File: config.mk
export PLATFORM = ihp-sg13g2
export DESIGN_NAME = zone_sequencer
export DESIGN_NICKNAME = d
export VERILOG_FILES = /design/src/rtl/rega_pkg.sv /design/src/rtl/tick_timer.sv /design/src/rtl/zone_sequencer.sv
export SDC_FILE = /design/constraint.sdc
export NUM_CORES = 1
export LEC_CHECK = 0
export BUFFER_PORTS_ARGS = -buffer_cell sg13g2_buf_2
export CORE_MARGIN = 24
export CORE_UTILIZATION = 42
export CTS_CLUSTER_DIAMETER = 30
export DETAILED_ROUTE_END_ITERATION = 10
export PLACE_DENSITY_LB_ADDON = 0.2
export SLEW_MARGIN = 20
export SYNTH_ARGS = -nofsm -noshare
export SYNTH_HDL_FRONTEND = slang
export SYNTH_SLANG_ARGS = --single-unit
File: constraint.sdc
create_clock -name clk -period 1.65 [get_ports clk]
set_input_delay 0.0825 -clock clk [delete_from_list [all_inputs] [get_ports clk]]
set_output_delay 0.0825 -clock clk [all_outputs]
set_load 0.005 [all_outputs]
File: src/rtl/rega_pkg.sv
// Shared types and constants for the irrigation zone sequencer.
// State encoding, zone count and bus widths live here.
package rega_pkg;

    localparam int NUM_ZONES = 6;
    localparam int SEL_W     = 3;
    localparam int ZONE_W    = 6;

    localparam logic [SEL_W-1:0] FIRST_ZONE = 3'd1;
    localparam logic [SEL_W-1:0] LAST_ZONE  = 3'd6;

    typedef enum logic [2:0] {
        IDLE,
        SCAN,
        WATER,
        GAP,
        DONE
    } state_t;

    // True for a zone number that maps to a real valve
    function automatic logic zone_ok(
        input logic [SEL_W-1:0] z
    );
        return (z >= FIRST_ZONE) && (z <= LAST_ZONE);
    endfunction

endpackage

File: src/rtl/tick_timer.sv
// 8-bit tick counter with synchronous clear and terminal-count compare.
// hit is high while the count equals the supplied terminal value.
module tick_timer (
    input  logic       clk,
    input  logic       rst_n,
    input  logic       clr,
    input  logic       en,
    input  logic [7:0] tc,
    output logic       hit
);

    logic [7:0] cnt;

    // Count enabled ticks; clear wins over counting
    always_ff @(posedge clk) begin
        if (!rst_n) begin
            cnt <= '0;
        end else if (clr) begin
            cnt <= '0;
        end else if (en) begin
            cnt <= cnt + 8'd1;
        end
    end

    assign hit = (cnt == tc);

endmodule

File: src/rtl/zone_sequencer.sv
// Six-zone irrigation sequencer driving a 1-to-7 valve demux.
// Optional manual single-zone watering: define ZONE_SEQ_MANUAL_EN.
module zone_sequencer
    import rega_pkg::*;
#(
    parameter int ZONE_TICKS = 10,
    parameter int GAP_TICKS  = 1
) (
    input  logic              clk,
    input  logic              rst_n,
    input  logic              start,
    input  logic              stop,
    input  logic              rain,
    input  logic              tick,
    input  logic [ZONE_W-1:0] soil_dry,
`ifdef ZONE_SEQ_MANUAL_EN
    input  logic              manual_req,
    input  logic [SEL_W-1:0]  manual_zone,
`endif
    output logic [SEL_W-1:0]  sel,
    output logic              valve_en,
    output logic              busy,
    output logic              done
);

    localparam logic [7:0] ZONE_TC = 8'(ZONE_TICKS - 1);
    localparam logic [7:0] GAP_TC  = 8'(GAP_TICKS - 1);

    state_t           state;
    state_t           state_n;
    logic [SEL_W-1:0] zone;
    logic [SEL_W-1:0] zone_n;

`ifdef ZONE_SEQ_MANUAL_EN
    logic             man;
    logic             man_n;
`endif

    logic [SEL_W-1:0] sel_d;
    logic             ven_d;
    logic             busy_d;
    logic             done_d;

    logic             t_clr;
    logic             t_hit;
    logic [7:0]       t_tc;
    logic             abort;
    logic             expire;

    assign abort  = stop | rain;
    assign expire = tick & t_hit;
    assign t_tc   = (state == WATER) ? ZONE_TC : GAP_TC;

    // Restart the timer on every state change and outside timed states
    assign t_clr  = (state_n != state)
                  | ((state != WATER) & (state != GAP));

    tick_timer u_timer (
        .clk   (clk),
        .rst_n (rst_n),
        .clr   (t_clr),
        .en    (tick),
        .tc    (t_tc),
        .hit   (t_hit)
    );

    // State, zone and registered outputs
    always_ff @(posedge clk) begin
        if (!rst_n) begin
            state    <= IDLE;
            zone     <= FIRST_ZONE;
            sel      <= '0;
            valve_en <= 1'b0;
            busy     <= 1'b0;
            done     <= 1'b0;
`ifdef ZONE_SEQ_MANUAL_EN
            man      <= 1'b0;
`endif
        end else begin
            state    <= state_n;
            zone     <= zone_n;
            sel      <= sel_d;
            valve_en <= ven_d;
            busy     <= busy_d;
            done     <= done_d;
`ifdef ZONE_SEQ_MANUAL_EN
            man      <= man_n;
`endif
        end
    end

    // Next-state and next-zone selection; abort beats timer expiry
    always_comb begin
        state_n = state;
        zone_n  = zone;
`ifdef ZONE_SEQ_MANUAL_EN
        man_n   = man;
`endif
        unique case (state)
            IDLE: begin
                if (start && !rain) begin
                    state_n = SCAN;
                    zone_n  = FIRST_ZONE;
`ifdef ZONE_SEQ_MANUAL_EN
                    man_n   = 1'b0;
                end else if (!rain && manual_req
                             && zone_ok(manual_zone)) begin
                    state_n = WATER;
                    zone_n  = manual_zone;
                    man_n   = 1'b1;
`endif
                end
            end
            SCAN: begin
                if (abort) begin
                    state_n = DONE;
                end else if (soil_dry[zone - 3'd1]) begin
                    state_n = WATER;
                end else if (zone == LAST_ZONE) begin
                    state_n = DONE;
                end else begin
                    zone_n  = zone + 3'd1;
                end
            end
            WATER: begin
                if (abort) begin
                    state_n = DONE;
                end else if (expire) begin
`ifdef ZONE_SEQ_MANUAL_EN
                    state_n = man ? DONE : GAP;
`else
                    state_n = GAP;
`endif
                end
            end
            GAP: begin
                if (abort) begin
                    state_n = DONE;
                end else if (expire) begin
                    if (zone == LAST_ZONE) begin
                        state_n = DONE;
                    end else begin
                        state_n = SCAN;
                        zone_n  = zone + 3'd1;
                    end
                end
            end
            DONE: begin
                state_n = IDLE;
            end
            default: begin
                state_n = IDLE;
            end
        endcase
    end

    // Output values for the state being entered
    always_comb begin
        sel_d  = '0;
        ven_d  = 1'b0;
        busy_d = (state_n != IDLE);
        done_d = (state_n == DONE);
        if (state_n == WATER) begin
            sel_d = zone_n;
            ven_d = 1'b1;
        end
    end

endmodule

# After elaboration in Yosys (flattened, before gate mapping)
# Cells that the tools add are included.
dict set report word_totals {
  ff_bits 20
  latchBits 0
  ram_bits 0
  romBits 0
  in_bits 12
  out_inout_bits 6
  word_cells 53
  mem_count 0
}
dict set report classes {
  addsub 3
  mul 0
  div 0
  magnitude_cmp 1
  eq_ne 10
  shifts 0
  mux 21
  bitwise_logic 5
  reduce_logical 6
}
# cell n
set op_table {}
lappend op_table {{3-bit 2-to-1 mux} 15}
lappend op_table {{3-bit case mux with 4 select lines} 1}
lappend op_table {{3-bit by 2-bit == test with 1-bit output, second input constant} 3}
lappend op_table {{3-bit case mux with 3 select lines} 1}
lappend op_table {{8-bit by 1-bit adder with 8-bit output, second input constant} 1}
lappend op_table {{8-bit by 4-bit == test with 1-bit output} 1}
lappend op_table {{3-bit == test, second input constant} 2}
lappend op_table {{3-bit by 2-bit != test with 1-bit output, second input constant} 2}
lappend op_table {{3-bit by 4-bit less-than comparator with 1-bit output, second input constant} 1}
lappend op_table {{4-bit 2-to-1 mux} 1}
lappend op_table {{3-bit by 1-bit adder with 3-bit output, second input constant} 1}
lappend op_table {{1-bit binary-select mux with 3-bit select} 1}
lappend op_table {{3-bit by 1-bit == test with 1-bit output, second input constant} 1}
lappend op_table {{3-bit zero test} 1}
lappend op_table {{3-bit != test} 1}
lappend op_table {{3-bit nonzero test} 1}
lappend op_table {{3-bit by 1-bit subtractor with 3-bit output, second input constant} 1}
lappend op_table {{1-bit bitwise AND} 2}
lappend op_table {{1-bit 2-to-1 mux} 2}
lappend op_table {{1-bit OR} 2}
lappend op_table {{2-bit AND reduction} 1}
lappend op_table {{2-bit OR reduction} 1}
lappend op_table {{1-bit logical AND} 1}
lappend op_table {{1-bit zero test} 1}
lappend op_table {{1-bit NOT} 1}

# Longest topological paths before layout
# Gate-level depths: netlist (run 1).
dict set report depth {
  ltp_word 10
  depth_mapped 8
  mapped_depth_nobuf 6
}

# Modules after synthesis
# From an unflattened synthesis (run 1), not the netlist that was laid out.
dict set report unflattened {
  cells_unflattened 139
  area_unflattened_um2 2173.5
}
# module n_inst cells_per_inst area_each_um2 seq_area_each_um2
set by_module_without_submodules {}
lappend by_module_without_submodules {zone_sequencer 1 89 1308.1 538.9}
lappend by_module_without_submodules {tick_timer 1 50 865.5 391.9}

# Worst setup path before layout (run 1)
# Ideal clock, no wire load.
dict set report synth_path {
  path_kind {reg-to-reg}
  start {register zone[2]}
  end {register sel[0]}
  setup_ns 0.126
  t_arrival_ns 1.050
  required_time_ns 1.524
  slack_ns 0.473
  stages_incl_launch_ff 8
  path_buffers 1
  synth_period_minus_slack_ns 1.177
  path_cell_list {dfrbpq_1 a21o_2 a21oi_1 or4_1 buf_4 a21o_1 a221oi_1 nor2b_1}
}
dict set report synth_via {
  elab_chain_cells 8
  elab_cells_between_ends 19
  classes_between {add/sub: 1; eq/ne: 2; mux: 15; reduce/logical: 1}
}
# element line
set synth_rtl {}
lappend synth_rtl {{from (decl)} zone_sequencer.sv:31} ;# logic [SEL_W-1:0] zone;
lappend synth_rtl {{from (signal assigned)} zone_sequencer.sv:81} ;# zone <= zone_n;
lappend synth_rtl {{3-bit by 1-bit subtractor with 3-bit output} zone_sequencer.sv:117} ;# end else if (soil_dry[zone - 3'd1]) begin
lappend synth_rtl {{1-bit binary-select mux with 3-bit select} zone_sequencer.sv:117}
lappend synth_rtl {{1-bit 2-to-1 mux (not written as such)} zone_sequencer.sv:117}
lappend synth_rtl {{3-bit 2-to-1 mux} zone_sequencer.sv:117}
lappend synth_rtl {{3-bit 2-to-1 mux} zone_sequencer.sv:115} ;# if (abort) begin
lappend synth_rtl {{3-bit case mux with 4 select lines} zone_sequencer.sv:99} ;# unique case (state)
lappend synth_rtl {{3-bit by 2-bit == test with 1-bit output} zone_sequencer.sv:163} ;# if (state_n == WATER) begin
lappend synth_rtl {{2-bit AND reduction (no source line)} --}
lappend synth_rtl {{to (signal assigned)} zone_sequencer.sv:82} ;# sel <= sel_d;
lappend synth_rtl {{to (decl)} zone_sequencer.sv:20} ;# output logic [SEL_W-1:0] sel,
# Several ways; a longest one is shown, not always the timed one. The select of a mux whose other input is x is not followed.
# A chain may end at the register's enable or synchronous reset.

# Worst setup path after layout (run 1)
dict set report layout_path {
  start {register zone[2]}
  end {register sel[2]}
}
# Same word-level chain as after synthesis.

==> qor.txt, run 1 <==
pwr dens: 359 nW/um2
Netlist Area Pre-Place: 2000 um2
All-Layer GR Usage: 3.73%
global-route wire length before repair: 5670 um
grt Metal4 use: 0%
CTS max path bufs: 2
Hold Path Class: in2reg
nets@finish: 178
TNS Setup: 0 ns
DIE AREA: 13,700 um2
busiest grt layer: Metal2
H-Tree Depth: 2
Worst Tran Pin Value: 0.241 ns
Synthesis Warnings: 1
CTS Buf Count: 5
die height: 117 um
final-layout fill cell count: 275
gpl congestion: 0.514
Routed WL: 3500 um
DR WL/cell: 21.2 um
GRT overflow: 0
Ports: 18
initial antenna violation count: 0
critical-path cell list: a21o_2 -> a21oi_1 -> or4_1 -> o21ai_1 -> nand3_1 -> nor2_1
Peak Freq: 725 MHz
dpl cells: 159
vias per cell: 5.68
initial DRC count: 109
# resized after CTS: 0
Worst setup EP type: flip-flop
cell count after synthesis: 125
largest net degree at the start of global routing: 9
routed vias: 938
I/O Buffers: 17
fraction of layout cells with a size suffix above 1: 15.2%
RSZ-0062 raised after global routing: no
Metal3 GRT Util: 5.59%
CTS tree: built
Final Hold Vio Count: 0
run status: complete, no violations
top cells by count, synth: nor2_1 (21), dfrbpq_1 (19), inv_1 (8), nor3_1 (8)
CTS sink count: 19
Final Non-Filler Cells: 165
#FFs+latches synth: 19
Max IR drop VDD: 2.51 mV
clock skew: 0.00619 ns
CP Class: reg2reg
area delta synth->final: 14.8%
# rows: 17
Buf/Inv on CP: 0
fin crit share: 83.6%
final setup vio count: 0
syn_area_per_cell: 16.0 um2
Max Cap Viol: 0
Metal2 Use GR: 9.85%
synth top area cells: dfrbpq_1 (46%), nor2_1 (7.6%), and4_1 (3.6%)
number of max-fanout violations in the final report: 0
CTS root buf: buf_2
Worst Path Max Fanout: 8
initial core utilization: 45.5%
Core Util, Final: 52.2%
post-route DRC violation count: 0
Hold Buf Count CTS: 0
antenna violation net count after detailed routing: 0
Tmin final: 1.38 ns
Worst-Skew Late Latency: 0.19 ns
die width: 117 um
Slowest-stage cell, CP: or4_1
relative slew slack: 90.4%
drt first pass iters: 4
post-synth top area cell: dfrbpq_1
Post-CTS Setup Bufs: 0
Worst EP required: 1.71 ns
Taps Inserted: 0
Main synth FF type: dfrbpq_1
post-synth top area share: 46.4%
crit path DAT: 1.44 ns
leakage: 136 nW
HPWL Detailed: 2740 um
family with the most delay on the worst path: simple AND/OR/NAND/NOR gates
Antenna Cells: 0
reg2reg setup slack: 0.27 ns
placeable core region: 4410 um2
Seq/Total Area, Yosys: 46.4%
clock-pin slew of the registers on the worst-case setup and hold paths: 0.06 ns
Synth cell types: 30
number of global-route vias before repair: 947
cell with the most instances after synthesis: nor2_1
Pins Over Slew Limit: 0
Startpoint Class: flip-flop
slowest cell delay on critical path: 0.30 ns
stage by stage:
stage	power, mW	hold slack (ns)	worst slack (ns)	cell area, um2
CTS	0.834	0.0425	0.238	2300
floorplan	0.659	0.156	0.473	2140
global placement	0.672	0.258	0.343	2250
detailed placement	0.673	0.259	0.291	2250
global route	0.855	0.0605	0.0687	2300
finish	0.827	0.0554	0.270	2300
per-layer routing:
metal	wire length, um	up-vias	share of wire [%]
Metal1	-	510	-
Metal2	1960	408	56
Metal3	1480	20	42
Metal4	56	0	1.6
Metal5	0	-	0
worst paths after layout:
kind / start / endpoint / cells after the start
min: rst_n / zone[0] / 2
min reg2reg: u_timer.cnt[7] / u_timer.cnt[7] / 2
max: zone[2] / sel[2] / 6
max reg2reg: zone[2] / sel[2] / 6
layout make-up:
cell class,count,area [um2],share of cell area [%]
Clock buffer,5,45.4,1.97
Clock inverter,1,5.44,0.236
Inverter,8,43.5,1.89
Multi-Input combinational cell,93,963,41.8
Sequential cell,19,931,40.4
Tie cell,19,138,5.99
Timing Repair Buffer,20,176,7.64
where the power goes:
part,switching (mW),internal (mW),total [mW]
combinational,0.0239,0.0171,0.0410
clock,0.101,0.0622,0.163
sequential,0.00183,0.620,0.622
flip-flops by register name, indices dropped and copies added (netlist names):
name,count
u_timer.cnt,8
busy,1
state,2
zone,3
done,1
valve_en,1
sel,3
logic make-up after synthesis:
kind of cell    count (synthesis)  synth area share [%]
compound gates                 17                  9.23
xor+xnor                        9                  6.52
buf+inv                        12                  5.16
flops                          19                  46.4
mux                             1                 0.905
other cells                     1                 0.362
simple gates                   66                  31.4
cell usage in the layout, fill, tap and decap left out, drive strengths merged:
master / synthesis / final
nand4: 3 / 3
and4: 5 / 5
nor3: 8 / 8
dfrbpq: 19 / 19
mux2: 1 / 1
inv: 8 / 9
nor2b: 1 / 1
or2: 3 / 3
nor4: 4 / 4
or3: 1 / 1
nand2b: 4 / 4
nor2: 21 / 21
and2: 4 / 4
xnor2: 5 / 5
nand2: 6 / 6
a221oi: 3 / 3
a22oi: 1 / 1
a21o: 3 / 3
and3: 1 / 1
buf: 4 / 25
o21ai: 4 / 4
a21oi: 6 / 6
tiehi: 1 / 19
nand3: 3 / 3
xor2: 4 / 4
or4: 2 / 2
worst register-to-register path, stage delays in order, from the launching register on:
cell      delay, ns
dfrbpq_1       0.26
a21o_2         0.14
a21oi_1        0.05
or4_1          0.30
o21ai_1        0.18
nand3_1        0.22
nor2_1         0.10
No activity file was read; power rests on OpenSTA's default activity.
==> inputs of run 2 (changes only) <==
Clock period 1.65 ns to 1.4 ns, I/O delays scaled along.
==> run 2 against run 1 <==
  * Utilization up 1.4 points
  * Non-clock buffer count up 6
  * Combinational power up 27%
  * Sequential power up 18%
  * Routed wire length up 4.6%
  * Global-route usage about the same
  * Register-to-register slack worse by 0.16 ns
  * Critical path type unchanged
  * Critical endpoint is now busy
  * Highest routed layer unchanged
==> qor.txt, run 2 (synthesis results as in run 1) <==
total net switching power: 0.152 mW (was 0.127 mW)
commonest non-fill, non-tap cell in the layout: buf_2 (unchanged)
Antenna Cells: 0 (unchanged)
Pins Over Slew Limit: 0 (unchanged)
dpl cells: 159 (unchanged)
H-Tree Depth: 2 (unchanged)
Worst-Skew Late Latency: 0.19 ns (about the same)
Hold Buf Count CTS: 0 (unchanged)
Flop pwr share: 74.9% (was 75.3%)
final hold slack: 0.0421 ns (was 0.0554 ns)
Slowest-stage cell, CP: dfrbpq_1 (was or4_1)
nets@finish: 184 (was 178)
drt first pass iters: 4 (unchanged)
Tmin final: 1.29 ns (was 1.38 ns)
Startpoint Class: flip-flop (unchanged)
Hold Path Class: in2reg (unchanged)
relative slew slack: 90.8% (was 90.4%)
largest net degree at the start of global routing: 9 (unchanged)
switching share of total power: 15.5% (was 15.4%)
leakage: 134 nW (was 136 nW)
DR WL/cell: 21.4 um (was 21.2 um)
Metal2 wire length: 2030 um (was 1960 um)
initial antenna violation count: 0 (unchanged)
critical-path cell list: inv_1 -> a221oi_1 -> or4_1 -> buf_1 -> buf_1 -> nand4_1 -> nand2_1 -> or3_1 (was a21o_2 -> a21oi_1 -> or4_1 -> o21ai_1 -> nand3_1 -> nor2_1)
final setup vio count: 0 (unchanged)
die width: 117 um (unchanged)
most frequent cells in the layout: buf_2 (22), nor2_1 (21), tiehi (19), dfrbpq_1 (18), inv_1 (9) (was buf_2 (22), nor2_1 (21), dfrbpq_1 (19), tiehi (19), inv_1 (9))
slowest cell delay on critical path: 0.24 ns (was 0.30 ns)
number of global-route vias before repair: 957 (was 947)
TNS Setup: 0 ns (unchanged)
Worst EP required: 1.48 ns (was 1.71 ns)
Worst R2R Path Depth: 8 (was 6)
P_int: 0.827 mW (was 0.700 mW)
Core Util, Final: 53.6% (was 52.2%)
global-route wire length before repair: 5700 um (was 5670 um)
Final Non-Filler Cells: 171 (was 165)
Worst setup EP type: flip-flop (unchanged)
initial DRC count: 107 (was 109)
Largest register FFs: 8 (unchanged)
Routed WL: 3660 um (was 3500 um)
CTS max path bufs: 2 (unchanged)
Final Hold Vio Count: 0 (unchanged)
antenna violation net count after detailed routing: 0 (unchanged)
All-Layer GR Usage: 3.75% (was 3.73%)
number of max-fanout violations in the final report: 0 (unchanged)
initial core utilization: 45.5% (unchanged)
GRT overflow: 0 (unchanged)
clock-pin slew of the registers on the worst-case setup and hold paths: 0.06 ns (about the same)
instance count on the critical path: 8 (was 6)
HPWL Detailed: 2740 um (unchanged)
CTS root buf: buf_2 (unchanged)
CTS Buf Count: 5 (unchanged)
Ports: 18 (unchanged)
area delta synth->final: 17.8% (was 14.8%)
wire length on Metal4: 119 um (was 56 um)
Taps Inserted: 0 (unchanged)
routed vias: 965 (was 938)
Max Cap Viol: 0 (unchanged)
family with the most delay on the worst path: simple AND/OR/NAND/NOR gates (unchanged)
cell mode on critical path: buf_1
I/O Buffers: 17 (unchanged)
post-route DRC violation count: 0 (unchanged)
run status: complete, no violations (unchanged)
highest routed layer: Metal4 (unchanged)
worst hold path depth: 2 (unchanged)
Largest regs: u_timer.cnt: 8 flops, sel: 3 flops, zone: 3 flops (unchanged)
Buf/Inv on CP: 3 (was 0)
clock skew: 0.00709 ns (was 0.00619 ns)
pwr dens: 414 nW/um2 (was 359 nW/um2)
Worst Path Max Fanout: 6 (was 8)
DIE AREA: 13,700 um2 (unchanged)
Biggest register: u_timer.cnt (unchanged)
CP Class: reg2reg (unchanged)
fraction of layout cells with a size suffix above 1: 16.4% (was 15.2%)
Max IR drop VDD: 2.21 mV (was 2.51 mV)
Peak Freq: 774 MHz (was 725 MHz)
vias per cell: 5.64 (was 5.68)
crit path DAT: 1.37 ns (was 1.44 ns)
CTS tree: built (unchanged)
Comb pwr share: 5.3% (was 5.0%)
die height: 117 um (unchanged)
gpl congestion: 0.514 (unchanged)
WL Metal3: 1510 um (was 1480 um)
placeable core region: 4410 um2 (unchanged)
fin crit share: 92.3% (was 83.6%)
CTS sink count: 19 (unchanged)
Worst Tran Pin Value: 0.231 ns (was 0.241 ns)
# rows: 17 (unchanged)
clock network power share: 19.8% (about the same)
[run 2: cell types whose count changed in the layout (fill, tap and decap cells not counted), sizes merged]
cell,delta
buf,+6
[run 2: power by group through the flow]
stage / clock [mW] / sequential, mW / combinational, mW
final: 0.193 / 0.733 / 0.0521
after global routing: 0.222 / 0.731 / 0.0582
after detailed placement: 0 / 0.746 / 0.0477
after floorplan: 0 / 0.746 / 0.0302
after CTS: 0.202 / 0.732 / 0.0479
after global placement: 0 / 0.746 / 0.0464
[run 2: worst paths after layout]
path                  startpoint              to  slack (ns)
setup / recovery         zone[1]            busy        0.11
hold / removal             rst_n         zone[0]        0.04
setup reg to reg         zone[1]            busy        0.11
hold reg to reg   u_timer.cnt[7]  u_timer.cnt[7]        0.35
[run 2: area by class of cell]
cell class,count,area (um2)
clock inverters,1,5.44
tie cells,19,138
multi-input cells,93,971
clock buffers,5,45.4
repair buffers,26,227
flip-flops and latches,19,933
inverters,8,43.5
fillers,272,2050
[run 2: metrics by stage]
stage	total power [mW]	setup WS (ns)	instance area (um2)
2_1_floorplan	0.776	0.223	2140
3_3_place_gp	0.792	0.0926	2250
3_5_place_dp	0.794	0.0412	2250
4_1_cts	0.983	0.0233	2320
5_1_grt	1.01	-0.0104	2360
6_report	0.979	0.108	2360
[run 2: what timing repair did]
item / 4_1_cts / 5_1_grt
gates cloned: 0 / 0
setup buffers: 1 / 5
resized for setup: 0 / 2
pin swaps: 1 / 2
setup endpoints to repair: 1 / 5
[run 2: per-layer routing]
layer | vias up | global-route usage, %
Metal4 | 0 | 0
Metal2 | 421 | 9.88
Metal5 | - | 0
Metal3 | 22 | 5.62
Metal1 | 522 | -
==> inputs of run 3 (changes only) <==
Settings changed: CORE_ASPECT_RATIO from default to 1.2, SLEW_MARGIN 20 to default.
==> run 3 against run 2 <==
  * Critical path depth fell by 2
  * Clock skew fell by 0.0026 ns
  * Global-route usage barely moved
  * Final area rose by 0.69%
  * Highest routed layer unchanged
==> qor.txt, run 3 (synthesis results as in run 1) <==
run status: complete, no violations (unchanged)
Pins Over Slew Limit: 0 (unchanged)
slowest cell delay on critical path: 0.27 ns (was 0.24 ns)
Max Cap Viol: 0 (unchanged)
CTS max path bufs: 2 (unchanged)
Flop pwr share: 70.8% (was 74.9%)
All-Layer GR Usage: 3.71% (was 3.75%)
GRT overflow: 0 (unchanged)
DIE AREA: 13,700 um2 (about the same)
Metal2 Use GR: 10.3% (was 9.88%)
Hold Path Class: in2reg (unchanged)
leakage: 139 nW (was 134 nW)
Routed WL: 3480 um (was 3660 um)
fin crit share: 92.8% (was 92.3%)
wire length on Metal4: 40 um (was 119 um)
Biggest register: u_timer.cnt (unchanged)
Seq. cell area: 933 um2 (unchanged)
number of max-fanout violations in the final report: 0 (unchanged)
H-Tree Depth: 2 (unchanged)
most frequent cells in the layout: nor2_1 (21), tiehi (19), dfrbpq_1 (18), buf_2 (17), nor3_1 (8) (was buf_2 (22), nor2_1 (21), tiehi (19), dfrbpq_1 (18), inv_1 (9))
relative slew slack: 90.8% (about the same)
initial antenna violation count: 0 (unchanged)
nets@finish: 183 (was 184)
die height: 124 um (was 117 um)
placeable core region: 4520 um2 (was 4410 um2)
crit path DAT: 1.36 ns (was 1.37 ns)
Antenna Cells: 0 (unchanged)
area delta synth->final: 18.6% (was 17.8%)
global-route wire length before repair: 5620 um (was 5700 um)
CTS tree: built (unchanged)
gpl congestion: 0.503 (was 0.514)
footprint of the multi-input gates: 963 um2 (was 971 um2)
number of global-route vias before repair: 909 (was 957)
Max IR drop VDD: 2.39 mV (was 2.21 mV)
clock skew: 0.00448 ns (was 0.00709 ns)
Worst Path Max Fanout: 8 (was 6)
antenna violation net count after detailed routing: 0 (unchanged)
clock network power share: 24.3% (was 19.8%)
initial DRC count: 82 (was 107)
Final Non-Filler Cells: 170 (was 171)
HPWL Detailed: 2720 um (was 2740 um)
Startpoint Class: flip-flop (unchanged)
Worst EP required: 1.47 ns (was 1.48 ns)
# rows: 19 (was 17)
busiest grt layer: Metal2 (unchanged)
die width: 111 um (was 117 um)
fraction of layout cells with a size suffix above 1: 17.1% (was 16.4%)
Metal2 wire length: 2080 um (was 2030 um)
post-route DRC violation count: 0 (unchanged)
Metal3 GRT Util: 5.11% (was 5.62%)
critical-path cell list: a21o_2 -> a21oi_1 -> or4_1 -> a21o_1 -> a221oi_1 -> nor2b_1 (was inv_1 -> a221oi_1 -> or4_1 -> buf_1 -> buf_1 -> nand4_1 -> nand2_1 -> or3_1)
Worst-Skew Late Latency: 0.19 ns (about the same)
drt first pass iters: 4 (unchanged)
P_int: 0.891 mW (was 0.827 mW)
grt Metal4 use: 0% (unchanged)
switching share of total power: 14.5% (was 15.5%)
Slowest-stage cell, CP: or4_1 (was dfrbpq_1)
Worst Tran Pin Value: 0.230 ns (was 0.231 ns)
Worst setup EP type: flip-flop (unchanged)
Ports: 18 (unchanged)
Comb pwr share: 4.9% (was 5.3%)
initial core utilization: 44.4% (was 45.5%)
largest net degree at the start of global routing: 9 (unchanged)
pwr dens: 438 nW/um2 (was 414 nW/um2)
Hold Buf Count CTS: 0 (unchanged)
vias per cell: 5.43 (was 5.64)
TNS Setup: 0 ns (unchanged)
final-layout fill cell count: 279 (was 272)
Largest regs: u_timer.cnt: 8 flops, sel: 3 flops, zone: 3 flops (unchanged)
Tmin final: 1.30 ns (was 1.29 ns)
CTS sink count: 19 (unchanged)
Largest register FFs: 8 (unchanged)
CTS root buf: buf_4 (was buf_2)
DR WL/cell: 20.5 um (was 21.4 um)
Peak Freq: 770 MHz (was 774 MHz)
commonest non-fill, non-tap cell in the layout: nor2_1 (was buf_2)
I/O Buffers: 17 (unchanged)
CP Class: reg2reg (unchanged)
Taps Inserted: 0 (unchanged)
routed vias: 923 (was 965)
RSZ-0062 raised after global routing: no
clock-pin slew of the registers on the worst-case setup and hold paths: 0.04 ns (was 0.06 ns)
Final Hold Vio Count: 0 (unchanged)
total net switching power: 0.151 mW (was 0.152 mW)
final setup vio count: 0 (unchanged)
WL Metal3: 1360 um (was 1510 um)
dpl cells: 159 (unchanged)
CTS Buf Count: 5 (unchanged)
[run 3: final timing paths]
path | startpoint | end | slack [ns] | depth (start not counted)
hold / removal | rst_n | zone[0] | 0.05 | 2
setup / recovery | zone[2] | sel[0] | 0.10 | 6
hold reg to reg | u_timer.cnt[3] | u_timer.cnt[3] | 0.35 | 2
setup reg to reg | zone[2] | sel[0] | 0.10 | 6
[run 3: area by class of cell]
type	count	share of cell area, %
clock buffer	5	3.05
tie	19	5.80
inverter	8	1.98
timing repair buffer	25	9.23
multi-input combinational	93	40.5
clock inverter	1	0.229
sequential	19	39.2
[run 3: metrics by stage]
step | utilization (%) | area (um2) | setup slack, ns | hold slack [ns] | power, mW
finish | 52.7 | 2380 | 0.101 | 0.0456 | 1.04
global route | 52.7 | 2380 | 0.00519 | 0.0393 | 1.08
CTS | 51.6 | 2330 | 0.0434 | 0.0395 | 1.05
detailed placement | 49.9 | 2250 | 0.0904 | 0.240 | 0.793
global placement | 49.9 | 2250 | 0.141 | 0.245 | 0.792
floorplan | - | 2140 | 0.223 | 0.143 | 0.776
[run 3: worst max-delay path, delay by kind of cell, from the launching register on]
| kind | cells | cell delay [ns] |
|---|---|---|
| and+or+nand+nor | 2 | 0.40 |
| AOI/OAI and AO/OA | 4 | 0.52 |
| DFF | 1 | 0.26 |
[run 3: repair_timing]
action                                  CTS  global route
endpoints found under the setup margin    0             6
gates resized for setup                   0             3
setup buffers                             0             5
[run 3: power by group through the flow]
stage | Clock [mW] | Combinational [mW] | Sequential [mW]
after CTS | 0.262 | 0.0473 | 0.737
after detailed placement | 0 | 0.0472 | 0.746
after floorplan | 0 | 0.0302 | 0.746
final | 0.254 | 0.0507 | 0.738
after global placement | 0 | 0.0461 | 0.746
after global routing | 0.285 | 0.0564 | 0.737
[run 3: routing by layer]
metal | vias up | share of wire, %
Metal5 | - | 0
Metal2 | 394 | 60
Metal1 | 519 | -
Metal4 | 0 | 1.1
Metal3 | 10 | 39
